**config.mk**
```make
export PLATFORM = ihp-sg13g2
export DESIGN_NAME = cpi_muldiv_flat
export DESIGN_NICKNAME = d
export VERILOG_FILES = /design/src/rtl/cpi_pkg.sv /design/src/rtl/cpi_muldiv_if.sv /design/src/rtl/muldiv_step.sv /design/src/rtl/cpi_muldiv.sv /design/src/flat_wrapper.sv
export SDC_FILE = /design/constraint.sdc
export NUM_CORES = 1
export LEC_CHECK = 0
export BUFFER_PORTS_ARGS = -buffer_cell sg13g2_buf_2
export CAP_MARGIN = 25
export CELL_PAD_IN_SITES_DETAIL_PLACEMENT = 2
export CELL_PAD_IN_SITES_GLOBAL_PLACEMENT = 2
export CORE_MARGIN = 24
export CORE_UTILIZATION = 38
export DETAILED_ROUTE_END_ITERATION = 7
export GPL_ROUTABILITY_DRIVEN = 0
export PLACE_DENSITY_LB_ADDON = 0.1
export RECOVER_POWER = 25
export SKIP_LAST_GASP = 1
export SYNTH_ARGS = -nofsm -noshare
export SYNTH_HDL_FRONTEND = slang
export SYNTH_SLANG_ARGS = --single-unit
```
**constraint.sdc**
```tcl
create_clock -name clk -period 2.7 [get_ports clk]
set_input_delay 0.54 -clock clk [delete_from_list [all_inputs] [get_ports clk]]
set_output_delay 0.54 -clock clk [all_outputs]
set_load 0.05 [all_outputs]
```
**src/rtl/cpi_pkg.sv**
```systemverilog
// Shared definitions for the cpi_muldiv coprocessor: opcode field, subop codes, FSM states.
// `CPI_MULDIV_SIGNED_EN enables the signed subops MULH/DIV/REM.
package cpi_pkg;

    localparam int OP_W = 4;
    localparam logic [OP_W-1:0] OPCODE_DEF = 4'h6;

    localparam logic [3:0] SUBOP_MUL   = 4'd0;
    localparam logic [3:0] SUBOP_MULHU = 4'd1;
    localparam logic [3:0] SUBOP_DIVU  = 4'd2;
    localparam logic [3:0] SUBOP_REMU  = 4'd3;
    localparam logic [3:0] SUBOP_MULH  = 4'd4;
    localparam logic [3:0] SUBOP_DIV   = 4'd5;
    localparam logic [3:0] SUBOP_REM   = 4'd6;

`ifdef CPI_MULDIV_SIGNED_EN
    localparam bit SIGNED_EN = 1'b1;
`else
    localparam bit SIGNED_EN = 1'b0;
`endif

    typedef enum logic [1:0] {
        ST_IDLE = 2'd0,
        ST_BUSY = 2'd1,
        ST_DONE = 2'd2
    } state_e;

    function automatic logic subop_signed(input logic [3:0] s);
        return SIGNED_EN && ((s == SUBOP_MULH) || (s == SUBOP_DIV) || (s == SUBOP_REM));
    endfunction

    function automatic logic subop_known(input logic [3:0] s);
        return (s <= SUBOP_REMU) || subop_signed(s);
    endfunction

    function automatic logic subop_is_div(input logic [3:0] s);
        return (s == SUBOP_DIVU) || (s == SUBOP_REMU) || (s == SUBOP_DIV) || (s == SUBOP_REM);
    endfunction

endpackage

```
**src/rtl/cpi_muldiv_if.sv**
```systemverilog
// Coprocessor interface bundle between the core (master) and a coprocessor (slave).
interface cpi_muldiv_if;
    logic        cpi_valid;
    logic [31:0] cpi_inst;
    logic [31:0] cpi_r1;
    logic [31:0] cpi_r2;
    logic        cpi_ready;
    logic        cpi_wait;
    logic [31:0] cpi_data;
    logic        cpi_drop;

    modport master (
        output cpi_valid, cpi_inst, cpi_r1, cpi_r2,
        input  cpi_ready, cpi_wait, cpi_data, cpi_drop
    );

    modport slave (
        input  cpi_valid, cpi_inst, cpi_r1, cpi_r2,
        output cpi_ready, cpi_wait, cpi_data, cpi_drop
    );
endinterface

```
**src/rtl/muldiv_step.sv**
```systemverilog
// One radix-2 iteration: shift-add multiply or restoring shift-subtract divide.
// Purely combinational; acc holds {hi/remainder, lo/multiplier-or-quotient}.
module muldiv_step (
    input  logic [64:0] acc_i,
    input  logic [31:0] opnd_i,
    input  logic        div_i,
    output logic [64:0] acc_o
);
    logic [32:0] mul_sum;
    logic [32:0] rem_sh;
    logic [33:0] rem_diff;
    logic        unused_top;

    // Bit 64 never carries information between steps: mul sums land in [63:31],
    // and a divide remainder is always below the divisor.
    assign unused_top = acc_i[64];

    assign mul_sum  = {1'b0, acc_i[63:32]} + (acc_i[0] ? {1'b0, opnd_i} : 33'd0);
    assign rem_sh   = {acc_i[63:32], acc_i[31]};
    assign rem_diff = {1'b0, rem_sh} - {2'b00, opnd_i};

    always_comb begin
        acc_o = {1'b0, mul_sum, acc_i[31:1]};
        if (div_i) begin
            if (rem_diff[33]) begin
                acc_o = {rem_sh, acc_i[30:0], 1'b0};
            end else begin
                acc_o = {rem_diff[32:0], acc_i[30:0], 1'b1};
            end
        end
    end
endmodule

```
**src/rtl/cpi_muldiv.sv**
```systemverilog
// Iterative 32-bit multiply/divide coprocessor; fixed 33-cycle latency from claim to cpi_ready.
// `CPI_MULDIV_SIGNED_EN adds signed MULH/DIV/REM (magnitude datapath, sign fixed on output).
module cpi_muldiv
    import cpi_pkg::*;
#(
    parameter logic [OP_W-1:0] OPCODE = OPCODE_DEF
) (
    input  logic        clk,
    input  logic        rst,
    cpi_muldiv_if.slave cpi
);
    state_e      state_q, state_d;
    logic [4:0]  cnt_q, cnt_d;
    logic [64:0] acc_q, acc_d;
    logic [31:0] opnd_q, opnd_d;
    logic [3:0]  subop_q, subop_d;
    logic        ok_q, ok_d;
    logic        neg_q, neg_d;

    logic        claim;
    logic [3:0]  sub_in;
    logic        sgn_in, div_in, a_neg, b_neg;
    logic [31:0] a_mag, b_mag;
    logic [64:0] step_acc;
    logic [63:0] prod_signed;
    logic [31:0] result;
    logic        unused_inst;

    assign sub_in      = cpi.cpi_inst[27:24];
    assign claim       = cpi.cpi_valid && (cpi.cpi_inst[31:28] == OPCODE);
    assign unused_inst = ^cpi.cpi_inst[23:0];

    assign sgn_in = subop_signed(sub_in);
    assign div_in = subop_is_div(sub_in);
    assign a_neg  = sgn_in && cpi.cpi_r1[31];
    assign b_neg  = sgn_in && cpi.cpi_r2[31];
    assign a_mag  = a_neg ? (32'd0 - cpi.cpi_r1) : cpi.cpi_r1;
    assign b_mag  = b_neg ? (32'd0 - cpi.cpi_r2) : cpi.cpi_r2;

    muldiv_step u_step (
        .acc_i  (acc_q),
        .opnd_i (opnd_q),
        .div_i  (subop_is_div(subop_q)),
        .acc_o  (step_acc)
    );

    always_ff @(posedge clk or negedge rst) begin
        if (!rst) begin
            state_q <= ST_IDLE;
            cnt_q   <= 5'd0;
            acc_q   <= 65'd0;
            opnd_q  <= 32'd0;
            subop_q <= 4'd0;
            ok_q    <= 1'b0;
            neg_q   <= 1'b0;
        end else begin
            state_q <= state_d;
            cnt_q   <= cnt_d;
            acc_q   <= acc_d;
            opnd_q  <= opnd_d;
            subop_q <= subop_d;
            ok_q    <= ok_d;
            neg_q   <= neg_d;
        end
    end

    always_comb begin
        state_d = state_q;
        cnt_d   = cnt_q;
        acc_d   = acc_q;
        opnd_d  = opnd_q;
        subop_d = subop_q;
        ok_d    = ok_q;
        neg_d   = neg_q;
        unique case (state_q)
            ST_IDLE: begin
                if (claim) begin
                    subop_d = sub_in;
                    ok_d    = subop_known(sub_in);
                    cnt_d   = 5'd31;
                    opnd_d  = div_in ? b_mag : a_mag;
                    acc_d   = {33'd0, div_in ? a_mag : b_mag};
                    // Signed x/0 must come out as -1, so the quotient is never negated then.
                    unique case (sub_in)
                        SUBOP_REM: neg_d = a_neg;
                        SUBOP_DIV: neg_d = (a_neg ^ b_neg) && (cpi.cpi_r2 != 32'd0);
                        default:   neg_d = a_neg ^ b_neg;
                    endcase
                    state_d = subop_known(sub_in) ? ST_BUSY : ST_DONE;
                end
            end
            ST_BUSY: begin
                acc_d = step_acc;
                cnt_d = cnt_q - 5'd1;
                if (cnt_q == 5'd0) begin
                    state_d = ST_DONE;
                end
            end
            ST_DONE: begin
                state_d = ST_IDLE;
            end
            default: begin
                state_d = ST_IDLE;
            end
        endcase
    end

    assign prod_signed = neg_q ? (64'd0 - acc_q[63:0]) : acc_q[63:0];

    always_comb begin
        result = 32'd0;
        unique case (subop_q)
            SUBOP_MUL:   result = acc_q[31:0];
            SUBOP_MULHU: result = acc_q[63:32];
            SUBOP_DIVU:  result = acc_q[31:0];
            SUBOP_REMU:  result = acc_q[63:32];
            SUBOP_MULH:  result = prod_signed[63:32];
            SUBOP_DIV:   result = neg_q ? (32'd0 - acc_q[31:0]) : acc_q[31:0];
            SUBOP_REM:   result = neg_q ? (32'd0 - acc_q[63:32]) : acc_q[63:32];
            default:     result = 32'd0;
        endcase
    end

    assign cpi.cpi_ready = (state_q == ST_DONE);
    assign cpi.cpi_drop  = (state_q == ST_DONE) && ok_q;
    assign cpi.cpi_data  = ((state_q == ST_DONE) && ok_q) ? result : 32'd0;
    assign cpi.cpi_wait  = claim && (state_q != ST_DONE);
endmodule

```
**src/flat_wrapper.sv**
```systemverilog
// flat-port wrapper written by rule: the top's interface ports become plain ports
module cpi_muldiv_flat import cpi_pkg::*;
#(
    parameter logic [OP_W-1:0] OPCODE = OPCODE_DEF
)
  (clk, rst, cpi_cpi_valid, cpi_cpi_inst, cpi_cpi_r1, cpi_cpi_r2, cpi_cpi_ready, cpi_cpi_wait, cpi_cpi_data, cpi_cpi_drop);
  cpi_muldiv_if cpi_i ();
  input  logic clk;
  input  logic rst;
  input wire logic [$bits(cpi_i.cpi_valid)-1:0] cpi_cpi_valid;
  input wire logic [$bits(cpi_i.cpi_inst)-1:0] cpi_cpi_inst;
  input wire logic [$bits(cpi_i.cpi_r1)-1:0] cpi_cpi_r1;
  input wire logic [$bits(cpi_i.cpi_r2)-1:0] cpi_cpi_r2;
  output wire logic [$bits(cpi_i.cpi_ready)-1:0] cpi_cpi_ready;
  output wire logic [$bits(cpi_i.cpi_wait)-1:0] cpi_cpi_wait;
  output wire logic [$bits(cpi_i.cpi_data)-1:0] cpi_cpi_data;
  output wire logic [$bits(cpi_i.cpi_drop)-1:0] cpi_cpi_drop;
  assign cpi_i.cpi_valid = cpi_cpi_valid;
  assign cpi_i.cpi_inst = cpi_cpi_inst;
  assign cpi_i.cpi_r1 = cpi_cpi_r1;
  assign cpi_i.cpi_r2 = cpi_cpi_r2;
  assign cpi_cpi_ready = cpi_i.cpi_ready;
  assign cpi_cpi_wait = cpi_i.cpi_wait;
  assign cpi_cpi_data = cpi_i.cpi_data;
  assign cpi_cpi_drop = cpi_i.cpi_drop;
  cpi_muldiv #(.OPCODE(OPCODE)) u_core (.clk(clk), .rst(rst), .cpi(cpi_i));
endmodule
```
======== Word-level counts from Yosys, hierarchy flattened ========
Index checks and enable logic that the tools add are counted.
cells by class
  add/sub/neg operators ................... 3
  magnitude comparators ................... 1
  equality and inequality tests ........... 16
  mux-type cells .......................... 15
  reduce and logical (&&, ||, !) cells .... 18
operator list
  operator                                               number
  two-way mux 64 bit                                     3
  two-way mux 32 bit                                     4
  one-hot mux 64 bit (2 select lines)                    1
  one-hot mux 32 bit (2 select lines)                    1
  subtractor 33 x 32 -> 34 bit                           1
  adder 32 x 32 -> 33 bit                                1
  equality test 4 x 3 -> 1 bit, second input constant    6
  equality test 4 x 2 -> 1 bit, second input constant    4
  one-hot mux 5 bit (2 select lines)                     1
  logical OR 1 bit                                       6
  two-way mux 2 bit                                      3
  AND reduction 2 bit                                    3
  logical NOT 5 bit                                      1
  two-way mux 5 bit                                      1
  subtractor 5 x 1 -> 5 bit, second input constant       1
  equality test 4 x 1 -> 1 bit, second input constant    1
  <= comparator 4 x 2 -> 1 bit, second input constant    1
  logical NOT 4 bit                                      1
  inequality test 2 x 1 -> 1 bit, second input constant  2
  one-hot mux 2 bit (2 select lines)                     1
  OR reduction 4 bit                                     1
  logical AND 1 bit                                      3
  OR reduction 3 bit                                     1
  equality test 2 x 1 -> 1 bit, second input constant    1
  other kinds (4)                                        4
word-level totals
  flip-flop bits (word level) ............. 108
  bits of input ports ..................... 99
  output and inout port bits .............. 35
  word-level logic and storage cells ...... 59

======== Depth between registers and ports, before layout ========
Gate-level depths: netlist (run 1).
  depth in word-level cells ............... 7
  gate-level depth with buffers ........... 18
  depth with buffers taken out ............ 13

======== Cells and area by module ========
A second synthesis (run 1) with hierarchy kept.
unflattened totals
  cell total of the unflattened synthesis .. 1486
  area, all modules ....................... 19875.7 µm²
by module, submodules not included
  module       instances  cells an instance  area each (µm²)  sequential area each (µm²)
  cpi_muldiv   1          580                10847.8          5339.8
  muldiv_step  1          906                9027.8           0.0

======== Least setup slack after synthesis (run 1) ========
OpenSTA, ideal clock, no wires.
  path type ............................... reg2reg
  from .................................... reg u_core.opnd_q[1]
  to ...................................... reg u_core.acc_q[62]
  library setup time ...................... 0.123 ns
  data arrival time ....................... 2.071 ns
  data required time ...................... 2.577 ns
  slack ................................... 0.507 ns
  stages on the path, launching flop included .. 17
  buffers on the path ..................... 3
  period minus slack after synthesis ...... 2.193 ns
  path through ............................ dfrbpq_1 -> buf_16 -> a21o_1 -> a221oi_1 -> nand3b_1 -> a221oi_1 -> a221oi_1 -> buf_4 -> o21ai_1 -> a21o_2 -> buf_8 -> a221oi_1 -> nand2_1 -> a221oi_1 -> nand4_1 -> or2_1 -> nand4_1
between the ends
  cells in the longest elaborated chain, start to end .. 4
  elaborated cells on any way between the ends .. 6
  classes of those cells .................. add/sub: 2; mux: 4
RTL lines
  item                                                                RTL line                              text
  start: declaration                                                  cpi_muldiv.sv:15                      logic [31:0] opnd_q, opnd_d;
  start signal: assignment                                            cpi_muldiv.sv:60                      opnd_q <= opnd_d;
  subtractor 33 x 32 -> 34 bit or two-way mux 32 bit (tied branches)  muldiv_step.sv:20, muldiv_step.sv:18
  two-way mux 64 bit or adder 32 x 32 -> 33 bit (tied branches)       muldiv_step.sv:25, muldiv_step.sv:18
  two-way mux 64 bit (*)                                              muldiv_step.sv:24                     if (div_i) begin
  one-hot mux 64 bit (2 select lines) (*)                             cpi_muldiv.sv:75                      unique case (state_q)
  end signal: assignment                                              cpi_muldiv.sv:51                      acc_q <= 65'd0;
  end signal: assignment                                              cpi_muldiv.sv:59                      acc_q <= acc_d;
  end: declaration                                                    cpi_muldiv.sv:14                      logic [64:0] acc_q, acc_d;
Every way passes the cells marked *; elsewhere a longest branch is shown, timed or not.
A chain may end at the register's enable or synchronous reset.

======== Final worst setup path (run 1) ========
  from .................................... reg u_core.acc_q[32]
  to ...................................... reg u_core.acc_q[62]
between the ends
  cells in the longest elaborated chain, start to end .. 4
  elaborated cells on any way between the ends .. 5
  classes of those cells .................. add/sub: 2; mux: 3
RTL lines
  item                                     RTL line           text
  subtractor 33 x 32 -> 34 bit             muldiv_step.sv:20  assign rem_diff = {1'b0, rem_sh} - {2'b00, opnd_i};
  two-way mux 64 bit                       muldiv_step.sv:25  if (rem_diff[33]) begin
  two-way mux 64 bit (*)                   muldiv_step.sv:24
  one-hot mux 64 bit (2 select lines) (*)  cpi_muldiv.sv:75
Marks and branches as above.

==> impl_metrics.env, run 1 <==
export IMPL_synth_area_per_cell_um2=12.2
export IMPL_fin_crit_ps=2600
export IMPL_cts_tree="done"
export IMPL_wirelength_mm=64.8
export IMPL_critPathKind="register to register"
export IMPL_crit_required_ps=2880
export IMPL_yosys_most_used_dff="dfrbpq_1"
export IMPL_min_from="u_core.cnt_q[4]$_DFFE_PN0P_"
export IMPL_numCtsBuffers=17
export IMPL_yosys_cell_types_count=37
export IMPL_n_fill_cell=3922
export IMPL_nets=2048
export IMPL_setup_viol=0
export IMPL_die_w_um=284
export IMPL_port_buffers=109
export IMPL_synth_top_area_share_pct=25.0
export IMPL_postLayoutCellArea_um2=23000
export IMPL_startpoint_type="register"
export IMPL_max_freq_ghz=0.384
export IMPL_leakagePower_uw=2.00
export IMPL_grt_max_degree=17
export IMPL_worst_setup_path_end_kind="register"
export IMPL_drv_fanout=1
export IMPL_tightest_slew_ps=482
export IMPL_wl_per_cell_um=33.2
export IMPL_synth_top_cells_by_count="o21ai_1, a21oi_1, nand2_1, nor2_1, buf_1"
export IMPL_core_um2=54300
export IMPL_ys_seq_area_share_pct=25.0
export IMPL_area_growth_syn_to_layout_pct=8.72
export IMPL_rsz0062_at_grt="true"
export IMPL_crit_path_start="u_core.acc_q[32]$_DFFE_PN0P_"
export IMPL_hold_buffers=0
export IMPL_diodes=0
export IMPL_crit_top_cell="a221oi_1"
export IMPL_register_area_um2=5300
export IMPL_grt_pass1_wl_mm=96.9
export IMPL_cts_root_buf="buf_8"
export IMPL_worst_path_buf_inv=4
export IMPL_overflow=0
export IMPL_rows=61
export IMPL_crit_family="compound AO/OA/AOI/OAI gates"
export IMPL_first_iter_violations=628
export IMPL_die_area_um2=80700
export IMPL_vias=12600
export IMPL_multiInputGateArea_um2=13400
export IMPL_crit_chain="a21o_1 -> a221oi_1 -> nand3b_1 -> buf_4 -> a221oi_1 -> buf_2 -> a221oi_1 -> o21ai_1 -> buf_2 -> a21o_2 -> a221oi_1 -> buf_1 -> a21oi_2 -> nand3_1 -> nand4_1 -> nand3_1 -> nand4_1"
export IMPL_htreeDepth=4
export IMPL_maxSlewViolCount=0
export IMPL_drive_gt1_share_pct=10.0
export IMPL_start_util_pct=38.9
export IMPL_arrival_ps=2780
export IMPL_rrSetupSlack_ps=100
export IMPL_grt_usage_pct=10.3
export IMPL_status="finished with violations"
export IMPL_fin_worst_skew_ps=5.31
export IMPL_vias_per_cell=6.44
export IMPL_clkTransAtPathRegs_ps=30
export IMPL_grt_pass1_vias=13400
export IMPL_worstReg2RegEnd="u_core.acc_q[62]$_DFFE_PN0P_"
export IMPL_die_height_um=284
export IMPL_fin_crit_sh_pct=96.5
export IMPL_crit_end="u_core.acc_q[62]$_DFFE_PN0P_"
export IMPL_netlist_top_cell_by_area="dfrbpq_1"
export IMPL_cp_num_cells=17
export IMPL_insertion_delay_ps=310
export IMPL_synthTopCellsByArea="dfrbpq_1, o21ai_1, a21oi_1"
export IMPL_yosys_warnings=1
export IMPL_ioPinCount=134
export IMPL_failed_checks="fanout limit"
export IMPL_hpwl_mm=52.8
export IMPL_worstPathMaxFanout=4
export IMPL_postSynthCellCount=1732
export IMPL_max_cap_violations=0
export IMPL_drc=0
export IMPL_first_pass_iters=5
export IMPL_ys_seq_elements=108
export IMPL_cpMaxStageDelayCell="a221oi_1"
export IMPL_reg2regPathDepth=17
export IMPL_syn_nets=1831
export IMPL_hold_viol=0
export IMPL_cts_num_sinks=108
export IMPL_p_per_area_nw_per_um2=481
export IMPL_tns_ps=0
export IMPL_antenna_left=0
export IMPL_hp_class="register to register"
export IMPL_clk_path_buf_depth=2
export IMPL_r2r_start="u_core.acc_q[32]$_DFFE_PN0P_"
export IMPL_ir_drop_mv=10.8
export IMPL_nWellTaps=0
export IMPL_cpPeakStageDelay_ps=320
export IMPL_relSlewSlack_pct=80.8
export IMPL_synthesis_area_um2=21200
export IMPL_antenna_found_initial=0
export IMPL_dpl_instance_area_um2=22000
export IMPL_yosysMostFrequentCell="o21ai_1"
[metal layers]
layer	GRT usage [%]	routed length, um	vias to the layer above
Metal4	0.206	1360	2
Metal5	0	4	-
Metal3	16.8	28900	203
Metal2	25.0	34500	5960
Metal1	-	-	6405
[layout by cell type (no fill, tap or decap), drive strengths merged, types with 37 or more instances in the layout]
cell,instances
a221oi,37
a21oi,204
a22oi,66
nor2,168
nand3,46
dfrbpq,108
and2,47
nand2b,54
xnor2,102
buf,413
nor2b,72
inv,61
nand2,193
o21ai,200
[power breakdown]
group | internal (uW) | switching (uW) | total, uW
Clock | 894 | 561 | 1460
Combinational | 2250 | 3780 | 6030
Sequential | 3050 | 526 | 3570
Total | 6190 | 4870 | 11100
[stage by stage]
step | std cells | total power (uW) | hold WS (ps) | setup slack, ps | util, %
floorplan | 1732 | 7980 | 286 | 507 | -
CTS | 1936 | 11000 | 321 | 35.7 | 42.0
global route | 1951 | 11900 | 334 | -46.0 | 42.3
global placement | 1915 | 9230 | 300 | 127 | 40.5
detailed placement | 1915 | 9460 | 312 | 58.1 | 40.5
finish | 1951 | 11100 | 321 | 95.6 | 42.3
[final cells by class]
cell class	count	share of cell area (%)
multi-input cells	1369	58.2
repair buffers	396	14.0
flip-flops and latches	108	23.0
clock buffers	17	3.26
inverters	57	1.46
clock inverters	4	0.0946
[worst min-delay path by stage]
stage	slack (ps)	cells after the start	end
after floorplan	290	1	u_core.cnt_q[4]$_DFFE_PN0P_
after global routing	330	1	u_core.cnt_q[1]$_DFFE_PN0P_
after detailed placement	310	1	u_core.cnt_q[4]$_DFFE_PN0P_
final	320	1	u_core.cnt_q[4]$_DFFE_PN0P_
after global placement	300	2	u_core.cnt_q[3]$_DFFE_PN0P_
after CTS	320	1	u_core.cnt_q[4]$_DFFE_PN0P_
[flip-flops by register name, summed over array words and instances, names as in the netlist]
| register | cells |
|---|---|
| u_core.ok_q | 1 |
| u_core.subop_q | 4 |
| u_core.state_q | 2 |
| u_core.opnd_q | 32 |
| u_core.cnt_q | 5 |
| u_core.acc_q | 64 |
[repair_timing]
action | in CTS | in global routing
setup buffers | 0 | 16
resized for setup | 0 | 17
endpoints found under the setup margin | 0 | 30
[logic make-up after synthesis]
kind of cell	synth area share (%)
multiplexers	2.49
XOR/XNOR	8.44
AND/OR/NAND/NOR	26.9
AO/OA/AOI/OAI	25.1
buffers and inverters	12.0
flip-flops	25.0
Note: power is estimated with default switching activity, not from simulation.
==> run 2, diff against run 1 <==
--- a/config.mk
+++ b/config.mk
@@ -9,6 +9,7 @@
 export CAP_MARGIN = 25
 export CELL_PAD_IN_SITES_DETAIL_PLACEMENT = 2
 export CELL_PAD_IN_SITES_GLOBAL_PLACEMENT = 2
+export CORE_ASPECT_RATIO = 1.5
 export CORE_MARGIN = 24
 export CORE_UTILIZATION = 38
 export DETAILED_ROUTE_END_ITERATION = 7
==> run 2 against run 1 <==
  * The run still ends with fanout limit unresolved
  * Critical path depth rose by 1
  * Design area shrank 0.34%
  * Combinational power decreased by 2%
  * Clock-buffer cell count unchanged
  * Setup slack better by 14 ps
  * Routed wire length shrank 1.4%
  * Sequential cell count unchanged
  * Clock power about the same
  * Die area is 0.58% higher
  * Total power shrank 0.79%
  * Largest cell class unchanged
==> impl_metrics.env, run 2 (synthesis gave the netlist of run 1 again) <==
export IMPL_status="finished with violations"
export IMPL_failed_checks="fanout limit"
export IMPL_cpMaxStageDelayCell="dfrbpq_2"
export IMPL_grt_max_degree=17
export IMPL_grt_pass1_vias=13300
export IMPL_numCtsBuffers=17
export IMPL_critPathKind="register to register"
export IMPL_grt_pass1_wl_mm=97.2
export IMPL_crit_path_start="u_core.opnd_q[0]$_DFFE_PN0P_"
export IMPL_crit_chain="a21o_1 -> a221oi_1 -> nand3b_1 -> a221oi_1 -> buf_2 -> a221oi_1 -> buf_2 -> o21ai_1 -> buf_2 -> a21o_2 -> buf_1 -> a221oi_1 -> buf_2 -> nand2_2 -> a221oi_1 -> nand4_1 -> or2_1 -> nand4_1"
export IMPL_relSlewSlack_pct=80.8
export IMPL_die_area_um2=81100
export IMPL_worstPathMaxFanout=7
export IMPL_cpPeakStageDelay_ps=210
export IMPL_die_height_um=337
export IMPL_cts_root_buf="buf_16"
export IMPL_largest_reg_flops=64
export IMPL_clkTransAtPathRegs_ps=30
export IMPL_insertion_delay_ps=240
export IMPL_max_freq_ghz=0.386
export IMPL_cts_tree="done"
export IMPL_setup_viol=0
export IMPL_postLayoutCellArea_um2=22900
export IMPL_p_switching_uw=4770
export IMPL_maxSlewViolCount=0
export IMPL_internal_power_uw=6200
export IMPL_arrival_ps=2700
export IMPL_cts_num_sinks=108
export IMPL_tightest_slew_ps=481
export IMPL_ioPinCount=134
export IMPL_worst_setup_path_end_kind="register"
export IMPL_holdWs_ps=283
export IMPL_grt_usage_pct=10.4
export IMPL_hpwl_mm=53.0
export IMPL_p_per_area_nw_per_um2=478
export IMPL_first_iter_violations=610
export IMPL_start_util_pct=38.8
export IMPL_nWellTaps=0
export IMPL_final_cell_mix="buf_1, o21ai_1, a21oi_1, nand2_1, nor2_1"
export IMPL_p_comb_share_pct=54.0
export IMPL_rsz0062_at_grt="true"
export IMPL_hp_class="register to register"
export IMPL_port_buffers=109
export IMPL_top_register="u_core.acc_q"
export IMPL_rows=75
export IMPL_hold_viol=0
export IMPL_top_regs="u_core.acc_q (64), u_core.opnd_q (32), u_core.cnt_q (5)"
export IMPL_drive_gt1_share_pct=9.63
export IMPL_vias_per_cell=6.49
export IMPL_finalCoreUtilization_pct=42.0
export IMPL_area_growth_syn_to_layout_pct=8.35
export IMPL_drc=0
export IMPL_ir_drop_mv=6.39
export IMPL_wirelength_mm=63.9
export IMPL_mostFrequentLayoutCell="buf_1"
export IMPL_switching_share_pct=43.5
export IMPL_max_cap_violations=0
export IMPL_nets=2039
export IMPL_fin_crit_sh_pct=95.9
export IMPL_crit_required_ps=2810
export IMPL_worst_path_buf_inv=5
export IMPL_hold_buffers=0
export IMPL_p_seq_share_pct=33.0
export IMPL_antenna_left=0
export IMPL_dpl_instance_area_um2=22000
export IMPL_drv_fanout=1
export IMPL_antenna_found_initial=0
export IMPL_r2r_start="u_core.opnd_q[0]$_DFFE_PN0P_"
export IMPL_crit_family="compound AO/OA/AOI/OAI gates"
export IMPL_core_um2=54600
export IMPL_diodes=0
export IMPL_clk_path_buf_depth=2
export IMPL_fin_crit_ps=2590
export IMPL_wl_per_cell_um=32.9
export IMPL_fin_worst_skew_ps=13.1
export IMPL_htreeDepth=4
export IMPL_min_from="u_core.acc_q[63]$_DFFE_PN0P_"
export IMPL_startpoint_type="register"
export IMPL_p_clk_share_pct=13.1
export IMPL_leakagePower_uw=2.01
export IMPL_first_pass_iters=5
export IMPL_die_w_um=241
export IMPL_overflow=0
export IMPL_vias=12600
export IMPL_crit_top_cell="a221oi_1"
-- run 2: through the flow --
stage / setup TNS [ps] / worst slack (ps) / cells / total power, uW
after CTS: 0 / 26.5 / 1929 / 10900
final: 0 / 109 / 1942 / 11000
after global routing: -327 / -84.7 / 1942 / 11800
after global placement: 0 / 34.0 / 1908 / 9270
after floorplan: 0 / 507 / 1732 / 7980
after detailed placement: 0 / 27.8 / 1908 / 9450
-- run 2: final cells by class --
cell class,count,area (um^2)
repair buffers,387,3160
flip-flops and latches,108,5300
multi-input cells,1369,13300
inverters,57,336
clock inverters,4,21.8
clock buffers,17,771
fillers,3978,31600
-- run 2: layer usage --
metal	track usage (%)	wire [um]	share of wire (%)
Metal5	0	0	0
Metal4	0.102	1410	2.2
Metal3	15.2	26000	41
Metal2	27.7	36500	57
-- run 2: worst reg2reg max path, delay by kind of cell, from the launching register on --
kind,cells,stage delay (ps)
flops,1,210
simple gates,5,510
buf+inv,5,590
compound gates,8,1160
-- run 2: power groups by stage --
stage / Sequential, uW / Clock, uW / Combinational [uW]
2_1_floorplan: 3250 / 0 / 4740
3_3_place_gp: 3620 / 0 / 5650
3_5_place_dp: 3630 / 0 / 5820
4_1_cts: 3620 / 1460 / 5870
5_1_grt: 3700 / 1530 / 6590
6_report: 3620 / 1440 / 5920
-- run 2: path summary, 6_finish.rpt --
| path | endpoint | slack [ps] | cells after the start |
|---|---|---|---|
| worst max-delay path | u_core.acc_q[62]$_DFFE_PN0P_ | 110 | 18 |
| worst min-delay path | u_core.acc_q[63]$_DFFE_PN0P_ | 280 | 2 |
| worst max register to register | u_core.acc_q[62]$_DFFE_PN0P_ | 110 | 18 |
| worst min register to register | u_core.acc_q[63]$_DFFE_PN0P_ | 280 | 2 |
| max in group asynchronous | u_core.acc_q[10]$_DFFE_PN0P_ | 1290 | 4 |
| min in group asynchronous | u_core.acc_q[2]$_DFFE_PN0P_ | 830 | 2 |
-- run 2: repair_timing --
item                       CTS  global route
setup buffers                0            13
gates resized for setup      0             8
setup endpoints to repair    0            29
